`src/rtl/window_averager.sv`:
```
// ============================================================================
// Module   : window_averager
// Purpose  : Sliding-window mean over 2^LOG2_DEPTH samples with peak tracking;
//            optional peak decay enabled by defining AVERAGER_PEAK_DECAY_EN.
// Revision : 1.0 - initial release
// ============================================================================
`default_nettype none

module window_averager #(
  parameter int WIDTH       = 16,
  parameter int LOG2_DEPTH  = 4,
  parameter int DECAY_SHIFT = 4
) (
  input  logic             clk,
  input  logic             rst_n,
  input  logic [WIDTH-1:0] amplitude,
  input  logic             next,
  input  logic             clear,
  output logic [WIDTH-1:0] average,
  output logic [WIDTH-1:0] max_val,
  output logic             avg_valid,
  output logic             full
);

  localparam int c_depth = 1 << LOG2_DEPTH;
  localparam int c_sum_w = WIDTH + LOG2_DEPTH;
  localparam int c_cnt_w = LOG2_DEPTH + 1;

  localparam logic [1:0] c_st_empty   = 2'd0;
  localparam logic [1:0] c_st_filling = 2'd1;
  localparam logic [1:0] c_st_full    = 2'd2;

  logic [WIDTH-1:0]      r_buf [c_depth];
  logic [LOG2_DEPTH-1:0] r_wr_ptr;
  logic [c_sum_w-1:0]    r_sum;
  logic [c_cnt_w-1:0]    r_cnt;
  logic [1:0]            r_state;
  logic [WIDTH-1:0]      r_avg;
  logic [WIDTH-1:0]      r_max;
  logic                  r_valid;

  logic                  w_accept;
  logic                  w_flush;
  logic [WIDTH-1:0]      w_oldest;
  logic [c_sum_w-1:0]    w_sum_next;
  logic [c_cnt_w-1:0]    w_cnt_next;
  logic [WIDTH-1:0]      w_peak_next;

  assign w_accept   = next & ~clear;
  assign w_flush    = ~rst_n | clear;
  assign w_oldest   = r_buf[r_wr_ptr];
  // The buffer starts zeroed, so subtracting the overwritten entry is always
  // correct, including while the window is still filling.
  assign w_sum_next = r_sum + c_sum_w'(amplitude) - c_sum_w'(w_oldest);
  assign w_cnt_next = (r_cnt == c_cnt_w'(c_depth)) ? r_cnt : r_cnt + 1'b1;

`ifdef AVERAGER_PEAK_DECAY_EN
  logic [WIDTH-1:0] w_decayed;
  assign w_decayed = r_max - (r_max >> DECAY_SHIFT);

  always_comb begin
    w_peak_next = r_max;
    if (amplitude > r_max) begin
      w_peak_next = amplitude;
    end else if (amplitude > w_decayed) begin
      w_peak_next = amplitude;
    end else begin
      w_peak_next = w_decayed;
    end
  end
`else
  logic w_unused_decay_shift;
  assign w_unused_decay_shift = (DECAY_SHIFT != 0);

  always_comb begin
    w_peak_next = r_max;
    if (amplitude > r_max) begin
      w_peak_next = amplitude;
    end
  end
`endif

  always_ff @(posedge clk) begin
    if (w_flush) begin
      for (int i = 0; i < c_depth; i++) begin
        r_buf[i] <= '0;
      end
    end else if (w_accept) begin
      r_buf[r_wr_ptr] <= amplitude;
    end
  end

  always_ff @(posedge clk) begin
    if (w_flush) begin
      r_wr_ptr <= '0;
      r_sum    <= '0;
      r_cnt    <= '0;
      r_state  <= c_st_empty;
      r_avg    <= '0;
      r_max    <= '0;
      r_valid  <= 1'b0;
    end else begin
      r_valid <= w_accept;
      if (w_accept) begin
        r_wr_ptr <= r_wr_ptr + 1'b1;
        r_sum    <= w_sum_next;
        r_cnt    <= w_cnt_next;
        r_avg    <= w_sum_next[c_sum_w-1:LOG2_DEPTH];
        r_max    <= w_peak_next;
        r_state  <= (w_cnt_next == c_cnt_w'(c_depth)) ? c_st_full : c_st_filling;
      end
    end
  end

  assign average   = r_avg;
  assign max_val   = r_max;
  assign avg_valid = r_valid;
  assign full      = (r_state == c_st_full);

endmodule

`default_nettype wire

```
`config.mk`:
```
export PLATFORM = ihp-sg13g2
export DESIGN_NAME = window_averager
export DESIGN_NICKNAME = d
export VERILOG_FILES = /design/src/rtl/window_averager.sv
export SDC_FILE = /design/constraint.sdc
export NUM_CORES = 1
export LEC_CHECK = 0
export ABC_AREA = 1
export BUFFER_PORTS_ARGS = -buffer_cell sg13g2_buf_4
export CORE_AREA = 20 20 278 281
export CTS_CLUSTER_DIAMETER = 50
export DETAILED_ROUTE_END_ITERATION = 6
export DIE_AREA = 0 0 298 301
export GPL_TIMING_DRIVEN = 1
export PLACE_DENSITY_LB_ADDON = 0.2
export SYNTH_ARGS = -nofsm -noshare
export SYNTH_HDL_FRONTEND = slang
export SYNTH_SLANG_ARGS = --single-unit
export TNS_END_PERCENT = 30
```
`constraint.sdc`:
```
create_clock -name clk -period 5.3 [get_ports clk]
set_clock_uncertainty 0.2 [all_clocks]
set_input_delay 1.06 -clock clk [delete_from_list [all_inputs] [get_ports clk]]
set_output_delay 1.06 -clock clk [all_outputs]
set_load 0.02 [all_outputs]
```
==> Yosys cells after proc, flatten, opt, wreduce, memory -nomap -nowiden <==
Memories as Yosys holds them, arrays and structs flattened. A register that Yosys moved wholly into a read port is not among the register bits.
Index checks and enable logic that the tools add are counted.
{ "op_classes": {"addsub": 4, "eq_ne": 3, "n_reduce_logical": 2, "bitwise_logic": 4, "n_lt_le_gt_ge": 1, "n_mux": 12} }
{ "op_table": {"columns": ["op", "n"], "rows": [
  ["20-bit by 16-bit adder with 20-bit output", 1],
  ["20-bit by 16-bit subtractor with 20-bit output", 1],
  ["16-bit greater-than comparator", 1],
  ["16-bit two-way mux", 1],
  ["16-bit OR reduction", 1],
  ["4-bit two-way mux", 3],
  ["5-bit == test (second input constant)", 2],
  ["1-bit two-way mux", 6],
  ["5-bit by 1-bit adder with 5-bit output (second input constant)", 1],
  ["5-bit two-way mux", 1],
  ["4-bit by 1-bit adder with 4-bit output (second input constant)", 1],
  ["2-bit == test (second input constant)", 1],
  ["2-bit two-way mux", 1],
  ["1-bit inverter", 2],
  ["2-bit AND reduction", 1],
  ["1-bit bitwise AND", 1],
  ["1-bit bitwise OR", 1]
]} }
{ "word_totals": {"reg_bits": 64, "wordCells": 34, "n_memories": 1, "output_inout_bits": 34, "ramBits": 256} }
{ "mem_list": {"columns": ["memory", "depth", "word_bits", "rd", "rd_clocked_by_memory_dff", "write_ports", "line_no", "rtl"], "rows": [
  ["r_buf", 16, 16, 1, 1, 16, "33", "logic [WIDTH-1:0] r_buf [c_depth];"]
]} }

==> Longest topological paths before layout <==
Gate-level depths: netlist (run 1).
{ "depth": {"word_depth": 7, "mapped_depth": 35} }

==> Worst setup path before layout (run 1) <==
No wires, ideal clock.
{ "synth_path": {"path_kind": "input to register", "from": "input port amplitude[2]", "to": "register r_avg[15] (netlist: average[15])", "setup_ns": 0.119, "path_stages": 28, "t_required_ns": 4.981, "slack_ns": 2.303, "n_path_buf": 1, "arrival_time_ns": 2.678, "path_cell_list": "buf_2 > inv_1 > nand2_2 > nand3_1 > nand2_2 > xnor2_1 > o21ai_1 > nand2_2 > nand2_2 > nand2_2 > nand2_2 > nand2_2 > nand2_2 > nand2_2 > nand2_2 > nand2_2 > nand2_2 > nand2_2 > nand2_2 > nand2_2 > nand2_2 > nand2_1 > nand2_2 > nand2b_2 > a21oi_2 > nand2_2 > nand2_2 > nor2_2"} }
{ "synth_between": {"elab_chain_len": 2} }
{ "synth_rtl": {"columns": ["item", "line_no", "rtl"], "rows": [
  ["from (decl)", "16", "input logic [WIDTH-1:0] amplitude,"],
  ["20-bit by 16-bit adder with 20-bit output", "54", "assign w_sum_next = r_sum + c_sum_w'(amplitude) - c_sum_w'(w_oldest);"],
  ["20-bit by 16-bit subtractor with 20-bit output", "54", null],
  ["to (signal assigned)", "108", "r_avg <= w_sum_next[c_sum_w-1:LOG2_DEPTH];"],
  ["to (decl)", "38", "logic [WIDTH-1:0] r_avg;"]
]} }
Every way passes these cells.
A chain may end at the register's enable or synchronous reset.

==> results of run 1 <==
==> synthesized netlist by cell type, types with 2 or more instances <==
library cell and number:
nand2_1 414, o21ai_1 372, dfrbpq_1 308, nand3_1 166, a21oi_1 152, inv_1 119
buf_1 95, nor2_1 62, nand2b_1 41, xnor2_1 33, nand2_2 27, nor2b_1 16
buf_8 15, buf_2 14, buf_4 14, nor3_1 12, a21oi_2 11, buf_16 11
xor2_1 11, nor2_2 9, inv_2 5, and2_1 4, nand3b_1 4, nor2b_2 4
a21o_1 3, a22oi_1 3, nand4_1 3, nor4_1 3, nand2b_2 2
==> worst min-delay path by stage <==
stage | startpoint | endpoint | slack, ns | cells past startpoint
after floorplan | r_buf[0][1]$_SDFFCE_PN0P_ | r_buf[0][1]$_SDFFCE_PN0P_ | 0.07 | 2
final | r_buf[14][7]$_SDFFCE_PN0P_ | r_buf[14][7]$_SDFFCE_PN0P_ | 0.09 | 2
after global routing | r_buf[11][0]$_SDFFCE_PN0P_ | r_buf[11][0]$_SDFFCE_PN0P_ | 0.1 | 2
after detailed placement | r_buf[0][5]$_SDFFCE_PN0P_ | r_buf[0][5]$_SDFFCE_PN0P_ | 0.08 | 2
after CTS | r_buf[0][5]$_SDFFCE_PN0P_ | r_buf[0][5]$_SDFFCE_PN0P_ | 0.09 | 2
after global placement | r_buf[12][4]$_SDFFCE_PN0P_ | r_buf[12][4]$_SDFFCE_PN0P_ | 0.08 | 2
==> logic make-up (layout without fill, tap and decap cells) <==
| logic type | Yosys count | count (layout) | share of synthesized area [%] |
|---|---|---|---|
| and+or+nand+nor | 769 | 769 | 21.08 |
| AOI/OAI and AO/OA | 541 | 541 | 16.86 |
| DFF | 308 | 308 | 51.04 |
| buffers and inverters | 275 | 469 | 8.826 |
| xor gates and xnor gates | 44 | 44 | 2.161 |
| other | 1 | 308 | 0.02455 |
==> layer usage <==
metal	track usage, %	share of wire (%)	up-vias
Metal5	0	0.10	-
Metal2	23.18	51	6570
Metal3	15.66	46	352
Metal1	-	-	7287
Metal4	0.1350	3.7	8
==> power breakdown <==
group          total (mW)  internal [mW]  switching (mW)
clock network        2.77           1.92           0.851
logic               0.330          0.107           0.222
registers            3.19           3.17          0.0132
total                6.28           5.20            1.09
==> worst min-delay path: cells and delay by family, from the launching register on <==
kind / cells / cell delay (ns)
and+or+nand+nor: 1 / 0.04
DFF: 1 / 0.17
AOI/OAI and AO/OA: 1 / 0.04
==> registers in the layout (all words and copies together) (netlist names), named ones only <==
name       count
average       16
avg_valid      1
max_val       16
r_buf        256
r_cnt          5
r_state        2
r_sum          4
r_wr_ptr       4
==> final cells by class <==
type                            instances  share of cell area [%]
Multi-Input combinational cell       1354                   33.49
Clock buffer                           79                   8.954
Clock inverter                         21                  0.4664
Sequential cell                       308                   42.62
Tie cell                              308                   6.314
Timing Repair Buffer                  243                   6.073
Inverter                              126                   2.081
==> summary.md, run 1 <==
| Metric | Value |
|---|---|
| Setup_tns | `0 ns` |
| Cell family with most CP delay | `simple AND/OR/NAND/NOR gates` |
| Area grow syn2layout | `19.76%` |
| I/O pins | `54` |
| Max Slew Vio Count | `0` |
| Post-Syn Instances | `1,938` |
| Total power | `6.284 mW` |
| Wire per inst | `26.88 um` |
| DR iter-0 viols | `between 600 and 700` |
| Drt first pass iters | `5` |
| Area share of the largest cell type after synthesis | `51.04%` |
| Placed cells | `2,339` |
| Avg Cell Area, Syn | `15.25 um2` |
| Fin area | `35,400 um2` |
| Max cap viols | `0` |
| Placer Congestion | `between 0.5 and 0.6` |
| CP max stage delay | `0.33 ns` |
| R2R Setup Slk | `1.46 ns` |
| Detailed placement HPWL | `roughly 50 mm` |
| Die area | `89,700 um2` |
| First-pass GRT wire length | `99.75 mm` |
| RSZ-0062 raised after global routing | `false` |
| Max-fanout violation count | `0` |
| Clk buf depth | `3` |
| TAP cells | `0` |
| Hold Buf Count CTS | `0` |
| Cell count along the critical path | `35` |
| Final setup violation count | `0` |
| Setup CP Type | `flop to flop` |
| Initial antenna violation count | `0` |
| Routed Metal4 length | `2.424 mm` |
| ANT cells | `0` |
| Cells on worst reg2reg path | `35` |
| Clk root buf | `buf_8` |
| Post-synth top flop | `dfrbpq_1` |
| Cell accounting for the most synthesized area | `dfrbpq_1` |
| # rows | `68` |
| Peak Freq | `0.2604 GHz` |
| Most frequent cells in the layout | `nand2_1 (414), o21ai_1 (372), dfrbpq_1 (308), tiehi (308), buf_1 (189)` |
| Slew Limit Headroom | `73.31%` |
| Class of the worst hold path | `flop to flop` |
| Metal2 wire length | `33.11 mm` |
| Placed inst area | `32,070 um2` |
| Die Wd | `298 um` |
| Synth area leaders | `dfrbpq_1 (51%), o21ai_1 (11%), nand2_1 (10%)` |
| Starting Density | `44.62%` |
| Worst path slowest cell | `dfrbpq_1` |
| IO Port Bufs | `53` |
| Routed Antenna Nets | `0` |
| Crit. End Element | `flop` |
| Least-Margin Pin Slew | `0.6692 ns` |
| Setup Fix Bufs, Post-CTS | `0` |
| Sink Count | `~310` |
| CTS resizes | `0` |
| Total wire length | `65.55 mm` |
| Worst reg2reg endpoint | `average[15]$_SDFFE_PP0P_` |
| Synth unique cells | `34` |
| Most frequent CP cell | `nand2_2` |
| DR vias/cell | `5.829` |
| DR DRC count | `0` |
| Post-synthesis sequential area ratio | `51.04%` |
| Largest net degree at the start of global routing | `9` |
| Share of layout cells above drive strength 1 | `8.569%` |
| Final Hold Fails | `0` |
| Flops & latches, synth | `308` |
| Worst Setup Slack, final | `1.459 ns` |
| CTS tree | `done` |
| Final core occ | `a little over half` |
| FF+latch area | `15,090 um2` |
| Status | `finished, final reports clean` |
| Peak supply drop | `about 8000 uV` |
| H-Tree Depth | `3` |
| Non-Filler Instances | `2,439` |
| Total GRT Usage | `9.543%` |
| Die Y-Extent | `301 um` |
| Startpoint Class | `flop` |
| Inserted Clock Buffers | `60` |
| Via Count | `14,217` |
| Cell Area, Synth | `29,560 um2` |
| Worst EP arrival | `between 3 and 4 ns` |
| Crit path required time | `~5.3 ns` |
| Worst Path Max Fanout | `8` |
| Area occupied by multi-input gates | `11,860 um2` |
| Core area | `66,250 um2` |
| DP Worst Slack | `1.517 ns` |
| Clock Latency Late Sink | `0.34 ns` |
| # nets final | `2,421` |
| Power density of the placed cells | `177.5 nW/um2` |
| P_leak | `2111 nW` |
| Worst setup path endpoint | `average[15]$_SDFFE_PP0P_` |
| Clock slew at the register clock pins of the worst setup and hold paths | `0.03 ns` |
| Vias in the first global route | `around 14,000` |
| # fillers | `3,792` |
| Final period util | `72.47%` |
| Synth warn | `1` |
| Hold_ws | `0.08557 ns` |
| Final min period | `3.841 ns` |
| Most common cell after layout, fill and taps aside | `nand2_1` |
| Grt ovf | `0` |
| Crit path buf inv count | `7` |
| DR WL Metal3 | `approximately 30 mm` |
No activity file was read; power rests on OpenSTA's default activity.
==> inputs of run 2 (changes only) <==
ABC_AREA = 0   (was 1)
CORE_AREA = 20 20 285 288   (was 20 20 278 281)
DIE_AREA = 0 0 305 308   (was 0 0 298 301)
clock period = 3.1 ns   (was 5.3 ns; I/O delays follow)
==> run 2 against run 1 <==
  * Sequential power increased by 71%
  * Fmax increased by 31%
  * Synthesized cell count decreased by 1.5%
  * Power increased by 70%
  * Utilization increased by 0.78 points
  * Critical path type unchanged
  * Routed wire length decreased by 2.8%
  * Sequential cell count unchanged
==> summary.md, run 2 <==
| Metric | Value |
|---|---|
| Total GRT Usage | `approximately 9%` |
| Placer Congestion | `0.4830` |
| Share of layout cells above drive strength 1 | `approximately 9%` |
| Crit path required time | `3.12 ns` |
| Top-count cell post-synth | `nand2_1` |
| Post-synth top flop | `dfrbpq_1` |
| Clk root buf | `buf_8` |
| Hold_ws | `0.08983 ns` |
| Worst EP arrival | `roughly 3.0 ns` |
| Most flops, register | `r_buf` |
| Synth warn | `1` |
| Startpoint Class | `flop` |
| DP Worst Slack | `-0.006895 ns` |
| Crit. End Element | `flop` |
| Initial antenna violation count | `0` |
| Largest register FFs | `between 200 and 300` |
| Clk network pwr share | `42.5%` |
| ANT cells | `0` |
| Setup CP Type | `flop to flop` |
| Post-synthesis sequential area ratio | `48.36%` |
| DR DRC count | `0` |
| Synth unique cells | `36` |
| Die Wd | `just over 300 um` |
| # nets final | `2,389` |
| Cell Area, Synth | `31,200 um2` |
| Power density of the placed cells | `roughly 280 nW/um2` |
| Clk buf depth | `3` |
| Final period util | `94.90%` |
| Clock slew at the register clock pins of the worst setup and hold paths | `0.03 ns` |
| Die Y-Extent | `308 um` |
| Detailed placement HPWL | `49.32 mm` |
| DR vias/cell | `5.773` |
| Routed Antenna Nets | `0` |
| Avg Cell Area, Syn | `16.35 um2` |
| Synth area leaders | `dfrbpq_1 (48%), nand2_1 (12%), mux4_1 (9.3%)` |
| Inserted Clock Buffers | `59` |
| Final min period | `2.942 ns` |
| Wire per inst | `26.49 um` |
| Fin area | `37,940 um2` |
| Clock Latency Late Sink | `0.34 ns` |
| Core area | `69,980 um2` |
| Setup_tns | `0 ns` |
| Peak supply drop | `17,620 uV` |
| Grt ovf | `0` |
| Least-Margin Pin Slew | `0.5286 ns` |
| Seq pwr share | `a little over 50%` |
| Largest net degree at the start of global routing | `9` |
| First-pass GRT wire length | `98.40 mm` |
| Placed cells | `roughly 2,300` |
| Area share of the largest cell type after synthesis | `roughly half` |
| Worst reg2reg endpoint | `average[15]$_SDFFE_PP0P_` |
| # fillers | `about 3,800` |
| CTS tree | `done` |
| TAP cells | `0` |
| IO Port Bufs | `53` |
| Post-Syn Instances | `about 1,900` |
| Drt first pass iters | `4` |
| Max cap viols | `0` |
| R2R Setup Slk | `~0.16 ns` |
| DR iter-0 viols | `635` |
| Via Count | `about 14,000` |
| I/O pins | `54` |
| Area grow syn2layout | `21.61%` |
| Final setup violation count | `0` |
| Flops & latches, synth | `308` |
| Net Sw Frac | `17.29%` |
| Cells on worst reg2reg path | `16` |
| Max Slew Vio Count | `0` |
| # rows | `70` |
| Share of total power in combinational logic | `between 6 and 7%` |
| P_leak | `about 2200 nW` |
| Placed inst area | `~34,000 um2` |
| Total wire length | `roughly 64 mm` |
| WHS Endpoint | `r_buf[5][8]$_SDFFCE_PN0P_` |
| Cell accounting for the most synthesized area | `dfrbpq_1` |
| Final core occ | `roughly 54%` |
| Starting Density | `44.58%` |
| Post-synth top cells | `nand2_1 (533), dfrbpq_1 (308), o21ai_1 (276)` |
| Hold path depth | `2` |
| Non-Filler Instances | `~2,400` |
| Psw | `approximately 1.8 mW` |
| Sink Count | `308` |
| Max-fanout violation count | `0` |
| Total power | `10.68 mW` |
| Peak Freq | `~0.34 GHz` |
| Worst Setup Slack, final | `0.1581 ns` |
| Hold Buf Count CTS | `0` |
| Final Hold Fails | `0` |
| Class of the worst hold path | `flop to flop` |
| Worst hold path startpoint | `r_buf[5][8]$_SDFFCE_PN0P_` |
| Most frequent cells in the layout | `nand2_1 (533), tiehi (308), dfrbpq_1 (305)` |
| Status | `finished, final reports clean` |
| Vias in the first global route | `about 14,000` |
| Worst Path Max Fanout | `7` |
| Int Pwr | `8.832 mW` |
| Die area | `between 90,000 and 100,000 um2` |
| Most common cell after layout, fill and taps aside | `nand2_1` |
| H-Tree Depth | `3` |
| Slew Limit Headroom | `78.92%` |
-- run 2: kinds of logic (layout without fill, tap and decap cells) --
family	Yosys count	after routing	synth area share (%)
other cells	1	308	0.02326
compound gates	377	377	11.39
flops	308	308	48.36
simple gates	765	765	19.04
xor+xnor	75	75	3.490
mux	96	96	10.45
buf+inv	286	476	7.252
-- run 2: layout make-up --
class                           instances  area [um2]  share of cell area [%]
Sequential cell                       308       15090                   39.78
Multi-Input combinational cell       1313       13860                   36.54
Timing Repair Buffer                  319        3222                   8.494
Clock buffer                           74        3030                   7.987
Tie cell                              308        2235                   5.892
Inverter                               60       332.0                  0.8752
Clock inverter                         23       163.3                  0.4304
-- run 2: critical path: stages, from the launching register on --
cell      delay, ns
dfrbpq_2       0.19
buf_8          0.09
mux4_1         0.24
mux4_1         0.26
xnor2_1        0.19
a21oi_2        0.12
o21ai_1        0.14
nand4_1        0.12
buf_2          0.12
a221oi_1       0.17
o21ai_1        0.14
a21o_2         0.19
and4_1         0.09
or4_1          0.24
a22oi_1        0.12
xnor2_1        0.12
and2_1         0.09
-- run 2: per-layer routing --
metal / vias to the layer above / part of all wire (%) / routed length (um) / track usage (%)
Metal1: 7337 / - / - / -
Metal2: 6317 / 53 / 33820 / 21.81
Metal3: 231 / 45 / 28580 / 14.35
Metal4: 0 / 2.0 / 1295 / 0
Metal5: - / 0 / 0 / 0
-- run 2: power by group through the flow --
stage	clock (mW)	combinational, mW	sequential [mW]
floorplan	0	0.505	5.49
global placement	0	0.648	5.50
detailed placement	0	0.655	5.50
CTS	4.57	0.657	5.45
global route	4.73	0.760	5.45
finish	4.54	0.684	5.45
-- run 2: worst max path at each step --
stage                 startpoint                  endpoint  slack (ns)  cells after the start
finish                      flop  average[15]$_SDFFE_PP0P_        0.16                     16
global route                flop  average[14]$_SDFFE_PP0P_      -0.005                     18
CTS                         flop  average[15]$_SDFFE_PP0P_        0.02                     17
detailed placement          flop  average[15]$_SDFFE_PP0P_      -0.007                     17
global placement            flop  average[15]$_SDFFE_PP0P_        0.01                     17
floorplan           amplitude[1]  average[15]$_SDFFE_PP0P_        0.27                     16
-- run 2: timing repair --
item                                    CTS  global route
resized for setup                         1            23
pin swaps                                 0            23
endpoints found under the setup margin    1             6
setup buffers                             0            21
hold endpoints to repair                  0             0
==> inputs of run 3 (changes only) <==
CORE_AREA = 20 20 336 245   (was 20 20 285 288)
DIE_AREA = 0 0 356 265   (was 0 0 305 308)
SETUP_SLACK_MARGIN = 0.3   (was unset)
==> run 3 against run 2 <==
  * The run now ends with negative setup slack unresolved
  * Sequential cell count did not move
  * Clock power fell by 8.8%
  * Worst hold slack got worse by 0.00051 ns
  * Critical path type unchanged
==> summary.md, run 3 (synthesis results as in run 2) <==
| Metric | Value |
|---|---|
| Status | `finished, violations left` |
| Failing checks | `negative setup slack` |
| Worst Setup Slack, final | `-0.1196 ns` |
| Placed cells | `2,292` |
| IO Port Bufs | `53` |
| Max-fanout violation count | `0` |
| Crit path buf inv count | `15` |
| Cell family with most CP delay | `buffers and inverters` |
| Share of total power in combinational logic | `about 7.6%` |
| Die Wd | `about 360 um` |
| Most frequent cells in the layout | `nand2_1 (532), tiehi (308), dfrbpq_1 (307)` |
| Power density of the placed cells | `approximately 270 nW/um2` |
| DR iter-0 viols | `760` |
| Net Sw Frac | `17.48%` |
| Vias in the first global route | `approximately 14,000` |
| Placer Congestion | `about 0.46` |
| Class of the worst hold path | `flop to flop` |
| Peak supply drop | `9463 uV` |
| Largest net degree at the start of global routing | `9` |
| First-pass GRT wire length | `slightly above 100 mm` |
| Most frequent CP cell | `buf_1` |
| DR DRC count | `0` |
| Sink Count | `308` |
| Final period util | `103.9%` |
| Most common cell after layout, fill and taps aside | `nand2_1` |
| Routed Metal4 length | `1.258 mm` |
| Core area | `69,240 um2` |
| Worst path slowest cell | `mux4_1` |
| Most flops, register | `r_buf` |
| Fin area | `approximately 38,000 um2` |
| Die area | `94,340 um2` |
| Wire per inst | `roughly 28 um` |
| Via Count | `14,143` |
| Non-Filler Instances | `approximately 2,400` |
| Peak Freq | `between 0.3 and 0.4 GHz` |
| Routed Antenna Nets | `0` |
| Total wire length | `67.53 mm` |
| Slew Limit Headroom | `76.78%` |
| Psw | `1.813 mW` |
| Seq pwr share | `a little over half` |
| Initial antenna violation count | `0` |
| Drt first pass iters | `6` |
| Detailed placement HPWL | `~51 mm` |
| Placed inst area | `34,490 um2` |
| RSZ-0062 raised after global routing | `true` |
| Worst hold path startpoint | `r_buf[5][8]$_SDFFCE_PN0P_` |
| DR WL Metal3 | `~33 mm` |
| Least-Margin Pin Slew | `0.5821 ns` |
| Hold_ws | `between 0.08 and 0.09 ns` |
| TAP cells | `0` |
| Share of layout cells above drive strength 1 | `between 9 and 10%` |
| DR vias/cell | `between 5 and 6` |
| Die Y-Extent | `265 um` |
| Starting Density | `45.06%` |
| CP max stage delay | `0.26 ns` |
| Clock Latency Late Sink | `0.28 ns` |
| Grt ovf | `0` |
| H-Tree Depth | `3` |
| Worst Path Max Fanout | `8` |
| Int Pwr | `8.561 mW` |
| Largest register FFs | `256` |
| Setup CP Type | `flop to flop` |
| Worst EP arrival | `3.17 ns` |
| CTS tree | `done` |
| Startpoint Class | `flop` |
| # rows | `58` |
| Inserted Clock Buffers | `52` |
| Clk root buf | `buf_16` |
| Clk buf depth | `3` |
| Top sig layer | `Metal4` |
| Clk network pwr share | `39.9%` |
| Total GRT Usage | `just over 9%` |
| Crit. End Element | `flop` |
| Clock slew at the register clock pins of the worst setup and hold paths | `~0.030 ns` |
| Metal2 wire length | `33.41 mm` |
| ANT cells | `0` |
| Max cap viols | `0` |
| Final setup violation count | `2` |
| P_leak | `2168 nW` |
| # nets final | `about 2,400` |
| I/O pins | `54` |
| Final Hold Fails | `0` |
| Hold Buf Count CTS | `0` |
| Final min period | `3.220 ns` |
| Crit path required time | `about 3.1 ns` |
| Area grow syn2layout | `22.00%` |
| Max Slew Vio Count | `0` |
==> run 3: cell count changes in the layout (fill, tap and decap cells not counted), moves of 2 or more <==
cell	change
a21o_2	+2
dfrbpq_2	-2
buf_8	-16
buf_4	+6
buf_1	+43
inv_2	-5
buf_2	+12
nor2_1	-2
nor2_2	+2
a21o_1	-2
dfrbpq_1	+2
inv_1	-6
a21oi_2	+2
a21oi_1	-2
==> run 3: path summary, 6_finish.rpt <==
kind | slack [ns] | to | depth (start not counted)
min reg2reg | 0.09 | r_buf[5][8]$_SDFFCE_PN0P_ | 2
max reg2reg | -0.12 | average[2]$_SDFFE_PP0P_ | 25
min | 0.09 | r_buf[5][8]$_SDFFCE_PN0P_ | 2
max | -0.12 | average[2]$_SDFFE_PP0P_ | 25
==> run 3: timing repair <==
action                     4_1_cts  5_1_grt
setup endpoints to repair       10       15
setup buffers                   66       10
resized for setup               22       29
hold endpoints to repair         0        0
pin swaps                       16       25
==> run 3: final cells by class <==
class / instances / area, um2
Multi-Input combinational cell: 1313 / 13890
Clock inverter: 11 / 81.65
Sequential cell: 308 / 15090
Clock buffer: 60 / 2700
Inverter: 60 / 333.9
Fill cell: 3742 / 31180
Timing Repair Buffer: 379 / 3729
Tie cell: 308 / 2235
==> run 3: tightest hold or removal path, cell delays in order, from the launching register on <==
cell	delay, ns
dfrbpq_1	0.17
nand2_1	0.04
o21ai_1	0.04
==> run 3: metrics by stage <==
step	utilization, %	TNS, ns	total power, mW	worst slack [ns]
global placement	49.81	-0.04331	6.152	-0.02530
detailed placement	49.81	-0.4701	6.160	-0.1283
global route	54.97	-1.184	10.64	-0.3012
CTS	54.71	0	10.36	0.1254
floorplan	-	0	5.991	0.2837
finish	54.97	-0.2353	10.38	-0.1196
==> run 3: routing by layer <==
metal | global-route usage (%) | vias to the layer above
Metal5 | 0 | -
Metal4 | 0 | 0
Metal3 | 16.67 | 220
Metal2 | 20.66 | 6510
Metal1 | - | 7413
==> run 3: power by group through the flow <==
| stage | clock [mW] | combinational [mW] | sequential, mW |
|---|---|---|---|
| finish | 4.14 | 0.784 | 5.45 |
| global route | 4.33 | 0.863 | 5.45 |
| CTS | 4.18 | 0.731 | 5.45 |
| detailed placement | 0 | 0.662 | 5.50 |
| global placement | 0 | 0.655 | 5.50 |
| floorplan | 0 | 0.505 | 5.49 |
